## src/rtl/quantdeser_if.sv

```systemverilog
// quantdeser_if: control, serial-in and parallel-out bundle of the deserializer
// master: drives start, bdin (precision-1), msbidx, signext, din (serial, MSB first)
// slave:  drives dout (aligned word), dvalid (one-cycle result strobe), busy (capturing)
interface quantdeser_if #(
  parameter int BDOUT = 32,
  parameter int BDINMAX = 32
);
  localparam int MAXBDOP = $clog2(BDOUT);
  localparam int MAXBDIP = $clog2(BDINMAX);
  logic start;
  logic [MAXBDIP-1:0] bdin;
  logic [MAXBDOP-1:0] msbidx;
  logic signext;
  logic din;
  logic [BDOUT-1:0] dout;
  logic dvalid;
  logic busy;
  modport master(output start, bdin, msbidx, signext, din, input dout, dvalid, busy);
  modport slave(input start, bdin, msbidx, signext, din, output dout, dvalid, busy);
endinterface

```

## src/rtl/quantdeser.sv

```systemverilog
// quantdeser: captures a P-bit MSB-first serial value and aligns its MSB to dout[msbidx]
// clk: rising-edge clock; clr: synchronous active-high reset
// bus: quantdeser_if slave (start/bdin/msbidx/signext/din in, dout/dvalid/busy out)
module quantdeser #(
  parameter int BDOUT = 32,
  parameter int BDINMAX = 32
) (
  input logic clk,
  input logic clr,
  quantdeser_if.slave bus
);
  localparam int MAXBDOP = $clog2(BDOUT);
  localparam int MAXBDIP = $clog2(BDINMAX);
  typedef enum logic [1:0] {IDLE, SHIFT, DONE} state_t;
  state_t state;
  logic [BDINMAX-1:0] acc;
  logic [MAXBDIP-1:0] cnt, bd, bd_in;
  logic [MAXBDOP-1:0] ms;
  logic sx;
  logic [BDOUT-1:0] val, shifted, fill, aligned;
  // val includes the bit arriving on this edge, so the result is ready on the last sample edge
  always_comb begin
    bd_in = (int'(bus.bdin) >= BDINMAX - 1) ? MAXBDIP'(BDINMAX - 1) : bus.bdin;
    val = BDOUT'({acc[BDINMAX-2:0], bus.din});
    shifted = (ms >= MAXBDOP'(bd)) ? val << (ms - MAXBDOP'(bd)) : val >> (MAXBDOP'(bd) - ms);
    // mask of bits above msbidx; wraps to zero when msbidx is the top bit
    fill = (sx && val[bd]) ? ~((BDOUT'(2) << ms) - BDOUT'(1)) : '0;
    aligned = shifted | fill;
  end
  always_ff @(posedge clk) begin
    if (clr) begin
      state <= IDLE;
      acc <= '0;
      cnt <= '0;
      bd <= '0;
      ms <= '0;
      sx <= 1'b0;
      bus.dout <= '0;
      bus.dvalid <= 1'b0;
      bus.busy <= 1'b0;
    end else if (bus.start) begin
      state <= SHIFT;
      acc <= '0;
      cnt <= '0;
      bd <= bd_in;
      ms <= bus.msbidx;
      sx <= bus.signext;
      bus.dvalid <= 1'b0;
      bus.busy <= 1'b1;
    end else if (state == SHIFT) begin
      acc <= {acc[BDINMAX-2:0], bus.din};
      cnt <= cnt + MAXBDIP'(1);
      if (cnt == bd) begin
        state <= DONE;
        bus.dout <= aligned;
        bus.dvalid <= 1'b1;
        bus.busy <= 1'b0;
      end
    end else begin
      state <= IDLE;
      bus.dvalid <= 1'b0;
      bus.busy <= 1'b0;
    end
  end
endmodule

```

## src/flat_wrapper.sv

```systemverilog
// flat-port wrapper written by rule: the top's interface ports become plain ports
module quantdeser_flat 
#(
  parameter int BDOUT = 32,
  parameter int BDINMAX = 32
)
  (clk, clr, bus_start, bus_bdin, bus_msbidx, bus_signext, bus_din, bus_dout, bus_dvalid, bus_busy);
  quantdeser_if #(.BDOUT(BDOUT), .BDINMAX(BDINMAX)) bus_i ();
  input logic clk;
  input logic clr;
  input wire logic [$bits(bus_i.start)-1:0] bus_start;
  input wire logic [$bits(bus_i.bdin)-1:0] bus_bdin;
  input wire logic [$bits(bus_i.msbidx)-1:0] bus_msbidx;
  input wire logic [$bits(bus_i.signext)-1:0] bus_signext;
  input wire logic [$bits(bus_i.din)-1:0] bus_din;
  output wire logic [$bits(bus_i.dout)-1:0] bus_dout;
  output wire logic [$bits(bus_i.dvalid)-1:0] bus_dvalid;
  output wire logic [$bits(bus_i.busy)-1:0] bus_busy;
  assign bus_i.start = bus_start;
  assign bus_i.bdin = bus_bdin;
  assign bus_i.msbidx = bus_msbidx;
  assign bus_i.signext = bus_signext;
  assign bus_i.din = bus_din;
  assign bus_dout = bus_i.dout;
  assign bus_dvalid = bus_i.dvalid;
  assign bus_busy = bus_i.busy;
  quantdeser #(.BDOUT(BDOUT), .BDINMAX(BDINMAX)) u_core (.clk(clk), .clr(clr), .bus(bus_i));
endmodule
```

## config.mk

```make
export PLATFORM = asap7
export DESIGN_NAME = quantdeser_flat
export DESIGN_NICKNAME = d
export VERILOG_FILES = /design/src/rtl/quantdeser_if.sv /design/src/rtl/quantdeser.sv /design/src/flat_wrapper.sv
export SDC_FILE = /design/constraint.sdc
export NUM_CORES = 1
export LEC_CHECK = 0
export BUFFER_PORTS_ARGS = -buffer_cell BUFx2_ASAP7_75t_R
export CORE_MARGIN = 2.5
export CORE_UTILIZATION = 35
export CORNER = BC
export DETAILED_ROUTE_END_ITERATION = 8
export HOLD_SLACK_MARGIN = 10.0
export SKIP_LAST_GASP = 1
export SLEW_MARGIN = 25
export SYNTH_ARGS = -nofsm -noshare
export SYNTH_HDL_FRONTEND = slang
export SYNTH_SLANG_ARGS = --single-unit
```

## constraint.sdc

```tcl
# times in ps, capacitances in fF
create_clock -name clk -period 485 [get_ports clk]
set_clock_uncertainty 20 [all_clocks]
set_input_delay 145.5 -clock clk [delete_from_list [all_inputs] [get_ports clk]]
set_output_delay 145.5 -clock clk [all_outputs]
set_load 10 [all_outputs]
```

# After elaboration in Yosys (flattened, before gate mapping)

Cells that the tools add are included.

Bits in registers: 82
Bits of input ports: 15

Add/subtract/negate cells: 4
Magnitude comparators: 3
Equality and inequality tests: 3
Shifts and indexed selects: 3
Multiplexer cells: 11
Bitwise operators: 4
Reductions and logical operators: 4

Operators by type and width:

| cell                    | count |
|---|---|
| $mux W32                | 2 |
| $not A32 Y32            | 1 |
| $or A32 B32 Y32         | 1 |
| $shl A2 B5 Y32 const A  | 1 |
| $shl A32 B5 Y32         | 1 |
| $shr A32 B5 Y32         | 1 |
| $sub A32 B1 Y32 const B | 1 |
| $sub A5 B5 Y5           | 2 |
| $mux W1                 | 7 |
| $lt A5 B6 Y1 const B    | 1 |
| $add A5 B1 Y5 const B   | 1 |
| $bmux W1 S5             | 1 |
| $eq A5 B5 Y1            | 1 |
| $ge A5 B5 Y1            | 1 |
| $ge A5 B5 Y1 const B    | 1 |
| $mux W5                 | 1 |
| $ne A3 B3 Y1 const B    | 1 |
| $reduce_and A3 Y1       | 1 |
| $reduce_or A3 Y1        | 1 |
| $eq A2 B1 Y1 const B    | 1 |
| $not A1 Y1              | 2 |
| $reduce_or A2 Y1        | 1 |
| $logic_and A1 B1 Y1     | 1 |

# Longest topological paths before layout

Gate-level depths: netlist of the first run.

Depth in word-level cells: 5
Depth in mapped cells: 14
Depth with buffers taken out: 11

# Least setup slack after synthesis of the first run

No wires, ideal clock.

Path type: flip-flop to flip-flop
From: register u_core.ms[0]
To: register u_core.bus.dout[16] (netlist name)
Library setup time: 14.9 ps
Arrival time: 326.2 ps
Data required time: 450.1 ps
Slack: 123.9 ps
Cell stages (with the launch flop): 13
Path through: DFFHQNx1 > BUFx2 > AND2x2 > FAx1 > INVx1 > FAx1 > XOR2x2 > BUFx2 > OR5x1 > OA211x2 > OR4x1 > OA31x2 > AOI21x1

Cells in the longest elaborated chain, start to end: 5
Elaborated cells on any way between the ends: 11
Those cells by class: add/sub (3); order compare (1); shift (3); mux (2); bitwise (2)

Ends and longest elaborated chain:

| element                  | RTL line         | source |
|---|---|---|
| start: declaration       | quantdeser.sv:18 | `logic [MAXBDOP-1:0] ms;` |
| start signal: assignment | quantdeser.sv:46 | `ms <= bus.msbidx;` |
| $shl A2 B5 Y32           | quantdeser.sv:27 | `fill = (sx && val[bd]) ? ~((BDOUT'(2) << ms) - BDOUT'(1)) : '0;` |
| $sub A32 B1 Y32          | quantdeser.sv:27 |  |
| $not A32 Y32             | quantdeser.sv:27 |  |
| $mux W32                 | quantdeser.sv:27 |  |
| $or A32 B32 Y32 (*)      | quantdeser.sv:28 | `aligned = shifted \| fill;` |

Mark *: on every way between the ends. The rest lies on a longest branch, timed or not.
A chain may end at the register's enable or synchronous reset.

# Final worst setup path of the first run

From: register u_core.bd[0]
To: register u_core.bus.dout[16] (netlist name)

Cells in the longest elaborated chain, start to end: 5
Elaborated cells on any way between the ends: 13
Those cells by class: add/sub (2); order compare (1); eq/ne (1); shift (2); mux (4); bitwise (1); reduce/logical (2)

Ends and longest elaborated chain:

| element                                               | RTL line         | source |
|---|---|---|
| start: declaration                                    | quantdeser.sv:17 | `logic [MAXBDIP-1:0] cnt, bd, bd_in;` |
| start signal: assignment                              | quantdeser.sv:45 | `bd <= bd_in;` |
| branches (longest 5 deep; another with $sub A5 B5 Y5) | n/a              |  |

Parallel ways; which one is timed is not known. The select of a mux whose other input is x is not followed.

==> flow_metrics.py, run 1 <==
metrics = {
    "status": {
        "status": "finished clean",
    },
    "route": {
        "drc": 0,
        "firstDrtPassIters": 7,
        "drt-initial-drc-count": 476,
        "wl_per_cell_um": 3.16,
        "wl_m3_um": 1920,
        "wirelength_um": 4120,
        "viasPerCell": 9.35,
        "wl_m4_um": 537,
        "drtAntennaViolNets": 0,
        "vias": 12200,
        "m2_length_um": 1550,
    },
    "synthesis": {
        "syn_area_per_cell_um2": 0.112,
        "ys.flop_type": "DFFHQNx1",
        "synth-async-reset-ratio_pct": 0,
        "ys_seq_area_share_pct": 17.6,
        "yosysWarnings": 1,
        "synthTopCellsByArea": "DFFHQNx1 (18%), AND3x1 (8.7%), OA211x2 (7.9%)",
        "yosysTopAreaCell": "DFFHQNx1",
        "synth_cell_types": 46,
        "syn_area_um2": 134,
        "ys_ff_latch": 81,
        "synth_nets": 1216,
        "synth_top_area_share_pct": 17.6,
        "netlist_instances": 1198,
    },
    "layout": {
        "fin_cells": 1301,
        "n_antenna_cell": 0,
        "layout_commonest_cell": "AND3x1",
        "nets": 1172,
        "final_core_util_pct": 36.5,
        "layout_common_cells": "AND3x1 (134), OR3x1 (118), NAND2x1 (93), OA211x2 (91), INVx1 (82)",
        "drive_gt1_share_pct": 31.8,
        "area_growth_syn_to_layout_pct": 1.84,
        "design_area_um2": 137,
    },
    "clock_tree": {
        "htreeDepth": 3,
        "numCtsBuffers": 9,
        "clk_latency_ps": 54,
        "cts_root_buf": "BUFx4",
        "postCtsSetupBuffers": 0,
        "clock-sinks": 81,
        "cts_resized": 0,
        "cts_buffer_depth": 2,
        "postCtsHoldBufs": 0,
        "clk_pin_slew_worst_paths_ps": 28,
        "cts_tree": "done",
    },
    "die": {
        "chipHeight_um": 24.6,
        "rows": 71,
        "die_area_um2": 604,
        "core_area_um2": 374,
        "io_pins": 49,
        "die_w_um": 24.6,
        "initial_utilization_pct": 35.9,
    },
    "place": {
        "placed_cell_area_um2": 134,
        "dp_slack_ps": 60.4,
        "hpwl_um": 3110,
        "io_buffers": 48,
        "placed_cells": 1285,
        "gp_congestion": 0.634,
    },
    "worst_setup_path": {
        "worstPathArrival_ps": 454,
        "worstSetupStartpointType": "flop",
        "crit_type": "reg -> reg",
        "worst-endpoint-required_ps": 506,
        "cp_max_fo": 61,
        "crit_path_end_kind": "flop",
    },
    "timing": {
        "setup_viol": 0,
        "worst_pin_slew_ps": 224,
        "max_freq_ghz": 2.31,
        "min_period_over_period_pct": 89.4,
        "rsz0062_at_grt": "false",
        "final_max_slew_viol_count": 0,
        "timing_hold_violations_final": 0,
        "period_minus_slack_ps": 433,
        "fin_tns_setup_ps": 0,
        "hold_slack_ps": 24.2,
        "layout_setup_ws_ps": 51.5,
        "relSlewSlack_pct": 30.1,
    },
    "grt": {
        "grt_pass1_wl_um": 5960,
        "grt_start_max_net_pins": 65,
        "overflow": 0,
        "grt_pass1_vias": 9919,
        "track_usage_pct": 7.71,
    },
    "flow_run": {
        "drv_cap": 0,
    },
    "power": {
        "power.leakage_nw": 93.4,
        "p_total_mw": 1.32,
        "peakVddDrop_v": 0.00301,
        "power_density_nw_per_um2": 9630,
    },
    "min_path": {
        "hp-class": "reg -> reg",
    },
}
-- logic make-up (layout without fill, tap and decap cells) --
group | count (synthesis) | after routing | share of synthesized area [%]
and+or+nand+nor | 536 | 536 | 37.0
AOI/OAI and AO/OA | 350 | 350 | 32.6
buffers and inverters | 210 | 171 | 10.2
DFF | 81 | 81 | 17.6
xor gates and xnor gates | 16 | 16 | 1.92
adders and majority gates | 5 | 5 | 0.652
-- final cells by class --
type,instances,area [um^2]
Clock buffer,10,1.15
Clock inverter,6,1.33
Fill cell,1866,237
Inverter,84,3.70
Multi-Input combinational cell,907,96.8
Sequential cell,81,23.6
Tap cell,142,4.14
Timing Repair Buffer,71,5.80
-- power by group --
| part | switching [mW] | internal (mW) |
|---|---|---|
| combinational | 0.486 | 0.364 |
| clock | 0.112 | 0.0707 |
| sequential | 0.0161 | 0.266 |
| total | 0.614 | 0.701 |
-- synthesized netlist by cell type, types with 2 or more instances --
cell type	number
XNOR2x2	11
INVx2	2
BUFx2	99
NOR2x1	22
AO221x1	23
AO222x2	2
AND4x1	28
AO22x1	9
XOR2x2	4
AND3x1	134
OAI21x1	12
NAND2x1	93
OR2x2	15
NAND3x1	9
AND5x1	9
AO21x1	61
OR5x1	30
OR3x1	118
DFFHQNx1	81
BUFx3	19
AO32x1	18
OA31x2	23
BUFx4f	3
AND2x2	55
OA21x2	61
FAx1	3
INVx1	82
OA211x2	91
AOI22x1	7
AOI211x1	4
OR4x1	18
AOI21x1	12
AO31x2	8
AOI221x1	7
MAJx2	2
OAI22x1	7
BUFx6f	5
NOR3x1	3
-- worst max-delay path, stage by stage (launching register included) --
cell and delay [ps]:
DFFHQNx1 69, INVx1 26, AND2x2 23, FAx1 47
BUFx3 37, AND3x1 32, OR5x1 36, OA211x2 28
OR4x1 31, OA31x2 23, AOI21x1 8
-- path summary, 6_finish.rpt --
kind	startpoint	endpoint	slack, ps	depth (start not counted)
setup / recovery	u_core.bd[0]$_SDFFE_PP0P_	u_core.bus.dout[16]$_SDFFE_PP0P_	52	10
hold / removal	u_core.bus.dout[11]$_SDFFE_PP0P_	u_core.bus.dout[11]$_SDFFE_PP0P_	24	1
setup reg to reg	u_core.bd[0]$_SDFFE_PP0P_	u_core.bus.dout[16]$_SDFFE_PP0P_	52	10
hold reg to reg	u_core.bus.dout[11]$_SDFFE_PP0P_	u_core.bus.dout[11]$_SDFFE_PP0P_	24	1
-- sequential cells by signal, indices dropped and copies added, names as in the netlist --
register and flops:
u_core.acc 31, u_core.bus.dout 32, u_core.bus.dvalid 1, u_core.bd 5, u_core.bus.busy 1, u_core.ms 5
u_core.sx 1, u_core.cnt 5
-- routing by layer --
metal	share of wire, %	GRT usage, %	vias up
M5	2.5	1.73	4
M1	-	-	4378
M2	38	18.7	6645
M6	0	0	2
M4	13	2.22	91
M7	0.15	0.110	-
M3	47	14.7	1043
No activity file was read; power rests on OpenSTA's default activity.
==> run 2: changes to the inputs <==
==> constraint.sdc (replaced) <==
# times in ps, capacitances in fF
create_clock -name clk -period 485 [get_ports clk]
set_clock_uncertainty 20 [all_clocks]
set_input_delay 97 -clock clk [delete_from_list [all_inputs] [get_ports clk]]
set_output_delay 97 -clock clk [all_outputs]
set_load 10 [all_outputs]
==> run 2 against run 1 <==
Total power increased by 1.0%. Sequential share of layout area grew 0.057 points. Maximum frequency is 2.3% lower. Via count decreased by 0.93%. Core utilization fell by 0.12 points.
==> flow_metrics.py, run 2 (synthesized netlist as in run 1, its figures left out) <==
metrics = {
    "status": {
        "status": "finished clean",
    },
    "power": {
        "p_sw_share_pct": 45.4,
        "intPower_uw": 725,
        "p_seq_share_pct": 21.2,
        "peakVddDrop_v": 0.00258,
        "clock_power_share_pct": 15.0,
        "power.net_switching_uw": 603,
        "power.leakage_nw": 93.3,
        "power_density_nw_per_um2": 9760,
        "combPwrFrac_pct": 63.8,
    },
    "route": {
        "wl_m4_um": 510,
        "wirelength_um": 4090,
        "wl_per_cell_um": 3.15,
        "drt-initial-drc-count": 442,
        "viasPerCell": 9.28,
        "m2_length_um": 1530,
        "firstDrtPassIters": 4,
        "vias": 12100,
        "drc": 0,
        "wl_m3_um": 1930,
        "drtAntennaViolNets": 0,
    },
    "worst_setup_path": {
        "worst-endpoint-required_ps": 514,
        "r2r_setup_slack_ps": 41,
        "worstPathArrival_ps": 472,
        "rr_startpoint": "u_core.bd[0]$_SDFFE_PP0P_",
        "crit_type": "reg -> reg",
        "worstSetupStartpointType": "flop",
        "critPathLaunch": "u_core.bd[0]$_SDFFE_PP0P_",
        "cp_max_fo": 62,
        "r2r_cells": 9,
        "r2r_end": "u_core.bus.dout[5]$_SDFFE_PP0P_",
        "crit_path_end_kind": "flop",
        "crit_end": "u_core.bus.dout[5]$_SDFFE_PP0P_",
    },
    "flow_run": {
        "drv_cap": 0,
    },
    "layout": {
        "largest_reg_flops": 32,
        "multiInputGateArea_um2": 96.8,
        "layout_common_cells": "AND3x1 (134), OR3x1 (118), NAND2x1 (93), OA211x2 (91), INVx1 (82)",
        "nets": 1170,
        "largest_register": "u_core.bus.dout",
        "final_core_util_pct": 36.4,
        "num-fill-cells": 1861,
        "n_antenna_cell": 0,
        "layout_commonest_cell": "AND3x1",
        "area_growth_syn_to_layout_pct": 1.50,
        "top_regs": "u_core.bus.dout: 32 flops, u_core.acc: 31 flops",
        "drive_gt1_share_pct": 31.6,
        "ff_latch_area_um2": 23.6,
    },
    "timing": {
        "fin_tns_setup_ps": 0,
        "relSlewSlack_pct": 37.0,
        "worst_pin_slew_ps": 201,
        "min_period_over_period_pct": 91.5,
        "period_minus_slack_ps": 444,
        "timing_hold_violations_final": 0,
        "setup_viol": 0,
        "rsz0062_at_grt": "false",
        "hold_slack_ps": 25.1,
        "final_max_slew_viol_count": 0,
        "max_freq_ghz": 2.25,
    },
    "clock_tree": {
        "postCtsHoldBufs": 0,
        "cts_resized": 0,
        "htreeDepth": 3,
        "cts_tree": "done",
        "clock-sinks": 81,
        "numCtsBuffers": 9,
        "cts_buffer_depth": 2,
        "cts_root_buf": "BUFx4",
        "postCtsSetupBuffers": 0,
        "clk_latency_ps": 52,
        "clk_pin_slew_worst_paths_ps": 23,
    },
    "die": {
        "die_area_um2": 604,
        "initial_utilization_pct": 35.9,
        "rows": 71,
        "core_area_um2": 374,
        "io_pins": 49,
        "die_w_um": 24.6,
        "chipHeight_um": 24.6,
    },
    "grt": {
        "track_usage_pct": 7.68,
        "overflow": 0,
        "grt_pass1_wl_um": 5930,
        "grt_start_max_net_pins": 68,
        "grt_pass1_vias": 9884,
    },
    "place": {
        "hpwl_um": 3070,
        "io_buffers": 48,
        "gp_congestion": 0.622,
    },
    "min_path": {
        "hp-class": "reg -> reg",
    },
}
[run 2: changes by cell type in the layout (fill, tap and decap cells not counted), sizes merged]
| cell | change |
|---|---|
| CKINVDC | -2 |
| BUF | +1 |
| INV | -1 |
[run 2: worst min-delay path by stage]
stage	startpoint	endpoint	slack (ps)	depth (start not counted)
2_1_floorplan	u_core.bus.dout[0]$_SDFFE_PP0P_	u_core.bus.dout[0]$_SDFFE_PP0P_	21	1
3_3_place_gp	u_core.bus.dout[11]$_SDFFE_PP0P_	u_core.bus.dout[11]$_SDFFE_PP0P_	23	1
3_5_place_dp	u_core.bus.dout[11]$_SDFFE_PP0P_	u_core.bus.dout[11]$_SDFFE_PP0P_	25	1
4_1_cts	u_core.bus.dout[11]$_SDFFE_PP0P_	u_core.bus.dout[11]$_SDFFE_PP0P_	25	1
5_1_grt	u_core.bus.dout[11]$_SDFFE_PP0P_	u_core.bus.dout[11]$_SDFFE_PP0P_	28	1
6_report	u_core.bus.dout[11]$_SDFFE_PP0P_	u_core.bus.dout[11]$_SDFFE_PP0P_	25	1
[run 2: power groups by stage]
stage	combinational (mW)	clock, mW	sequential [mW]
after floorplan	0.759	0	0.285
after global placement	0.830	0	0.292
after detailed placement	0.832	0	0.292
after CTS	0.832	0.199	0.282
after global routing	0.870	0.207	0.283
final	0.848	0.199	0.282
[run 2: final cells by class]
class | instances | area share [%]
clock buffer | 13 | 1.27
clock inverter | 3 | 0.386
inverter | 84 | 2.72
multi-input combinational | 907 | 71.1
sequential | 81 | 17.4
tap | 142 | 3.04
timing repair buffer | 69 | 4.09
[run 2: layer usage]
layer  track usage, %  vias up  share of wire, %
M1                  -     4374                 -
M2               18.5     6673                37
M3               14.8      918                47
M4               2.17       85                12
M5               1.72        0               2.9
M6                  0        0                 0
M7                  0        -                 0
[run 2: stage by stage]
stage | power [mW] | area (um^2) | worst slack [ps] | instances
floorplan | 1.04 | 134 | 124 | 1198
global placement | 1.12 | 134 | 63.8 | 1283
detailed placement | 1.12 | 134 | 61.5 | 1283
CTS | 1.31 | 136 | 63.1 | 1299
global route | 1.36 | 136 | 40.7 | 1299
finish | 1.33 | 136 | 41.3 | 1299
[run 2: critical path, cell delays in order (launching register included)]
cell      delay, ps
DFFHQNx1         67
AND2x2           28
FAx1             81
BUFx6f           34
OR3x1            38
AND4x1           21
OR3x1            26
OA211x2          30
OR5x1            32
OA211x2          28
==> run 3: changes to the inputs <==
- CELL_PAD_IN_SITES_DETAIL_PLACEMENT: unset -> 1
- CELL_PAD_IN_SITES_GLOBAL_PLACEMENT: unset -> 1
- PLACE_DENSITY_LB_ADDON: unset -> 0.1
==> run 3 against run 2 <==
Largest power group unchanged. Sequential cell count did not move. Die area did not move. Critical path depth rose by 1. Clock-buffer cell count rose by 1. First-iteration DRC count fell by 28%. Global-route usage rose by 1.2 points. Largest cell class unchanged. Maximum frequency rose by 3.4%. Wire length rose by 14%. Clock power barely moved. Critical endpoint is now u_core.bus.dout[7]$_SDFFE_PP0P_. Core utilization rose by 0.070 points.
==> flow_metrics.py, run 3 (synthesized netlist as in run 1, its figures left out) <==
metrics = {
    "die": {
        "core_area_um2": 374,
        "rows": 71,
        "initial_utilization_pct": 35.9,
        "die_area_um2": 604,
        "chipHeight_um": 24.6,
        "die_w_um": 24.6,
        "io_pins": 49,
    },
    "layout": {
        "top_regs": "u_core.bus.dout: 32 flops, u_core.acc: 31 flops",
        "largest_register": "u_core.bus.dout",
        "final_core_util_pct": 36.5,
        "largest_reg_flops": 32,
        "n_antenna_cell": 0,
        "area_growth_syn_to_layout_pct": 1.70,
        "layout_common_cells": "AND3x1 (134), OR3x1 (118), NAND2x1 (93), OA211x2 (91), INVx1 (82)",
        "ff_latch_area_um2": 23.6,
        "layout_commonest_cell": "AND3x1",
        "num-fill-cells": 2334,
        "multiInputGateArea_um2": 96.8,
        "design_area_um2": 136,
        "nets": 1175,
        "drive_gt1_share_pct": 31.9,
    },
    "timing": {
        "min_period_over_period_pct": 88.5,
        "hold_slack_ps": 23.3,
        "relSlewSlack_pct": 33.3,
        "final_max_slew_viol_count": 0,
        "fin_tns_setup_ps": 0,
        "worst_pin_slew_ps": 214,
        "period_minus_slack_ps": 429,
        "setup_viol": 0,
        "timing_hold_violations_final": 0,
        "rsz0062_at_grt": "false",
        "max_freq_ghz": 2.33,
    },
    "place": {
        "io_buffers": 48,
        "gp_congestion": 0.604,
        "hpwl_um": 3590,
        "placed_cell_area_um2": 134,
    },
    "grt": {
        "track_usage_pct": 8.86,
        "overflow": 0,
        "grt_start_max_net_pins": 64,
        "grt_pass1_wl_um": 6670,
        "grt_pass1_vias": 10400,
    },
    "worst_setup_path": {
        "r2r_cells": 10,
        "crit_type": "reg -> reg",
        "crit_path_end_kind": "flop",
        "worstPathArrival_ps": 455,
        "worst-endpoint-required_ps": 511,
        "worstSetupStartpointType": "flop",
        "cp_max_fo": 63,
    },
    "clock_tree": {
        "htreeDepth": 3,
        "clock-sinks": 81,
        "cts_resized": 0,
        "cts_root_buf": "BUFx4",
        "clk_latency_ps": 52,
        "cts_buffer_depth": 2,
        "cts_tree": "done",
        "clk_pin_slew_worst_paths_ps": 21,
        "postCtsSetupBuffers": 0,
        "postCtsHoldBufs": 0,
        "numCtsBuffers": 9,
    },
    "power": {
        "power_density_nw_per_um2": 9850,
        "peakVddDrop_v": 0.00211,
        "power.leakage_nw": 93.8,
    },
    "route": {
        "drtAntennaViolNets": 0,
        "vias": 11900,
        "wirelength_um": 4660,
        "drc": 0,
        "viasPerCell": 9.11,
        "drt-initial-drc-count": 317,
        "firstDrtPassIters": 4,
        "wl_per_cell_um": 3.57,
    },
    "min_path": {
        "hp-class": "reg -> reg",
        "whs_path_depth": 1,
    },
    "flow_run": {
        "drv_cap": 0,
    },
    "status": {
        "status": "finished clean",
    },
}
## run 3: layout make-up
class	count	area share [%]
Inverter	84	2.72
Multi-Input combinational cell	907	71.0
Timing Repair Buffer	74	4.45
Tap cell	142	3.04
Sequential cell	81	17.3
Clock buffer	14	1.36
Clock inverter	2	0.128
## run 3: final timing paths
check,startpoint,to,slack (ps)
max reg2reg,u_core.bd[0]$_SDFFE_PP0P_,u_core.bus.dout[7]$_SDFFE_PP0P_,56
max,u_core.bd[0]$_SDFFE_PP0P_,u_core.bus.dout[7]$_SDFFE_PP0P_,56
min reg2reg,u_core.bus.dout[11]$_SDFFE_PP0P_,u_core.bus.dout[11]$_SDFFE_PP0P_,23
min,u_core.bus.dout[11]$_SDFFE_PP0P_,u_core.bus.dout[11]$_SDFFE_PP0P_,23
## run 3: routing by layer
layer  GRT usage [%]  up-vias  wire [um]
M3              17.9      564       2260
M2              21.1     6854       1960
M1                 -     4384          -
M5              2.01        0        116
M4              1.73       72        317
M7                 0        -          0
M6                 0        0          0
## run 3: where the power goes
part           total [mW]  internal [mW]  leakage [nW]  switching, mW
Clock               0.198         0.0984          1.67          0.100
Sequential          0.281          0.266          13.3         0.0149
Combinational       0.865          0.365          78.8          0.500
## run 3: worst max-delay path, stage by stage, from the launching register on
cell and delay, ps:
DFFHQNx1 66, AND2x2 28, FAx1 71, BUFx6f 30, NAND2x1 29, NOR2x1 13
OR5x1 37, OA211x2 30, AOI21x1 14, AO32x1 26, OA31x2 22
## run 3: through the flow
stage               worst slack (ps)  std cells  power, mW
floorplan                        124       1198       1.04
detailed placement              62.8       1288       1.15
CTS                             66.5       1304       1.34
finish                          55.8       1304       1.34
global placement                69.1       1288       1.15
global route                    45.0       1304       1.38
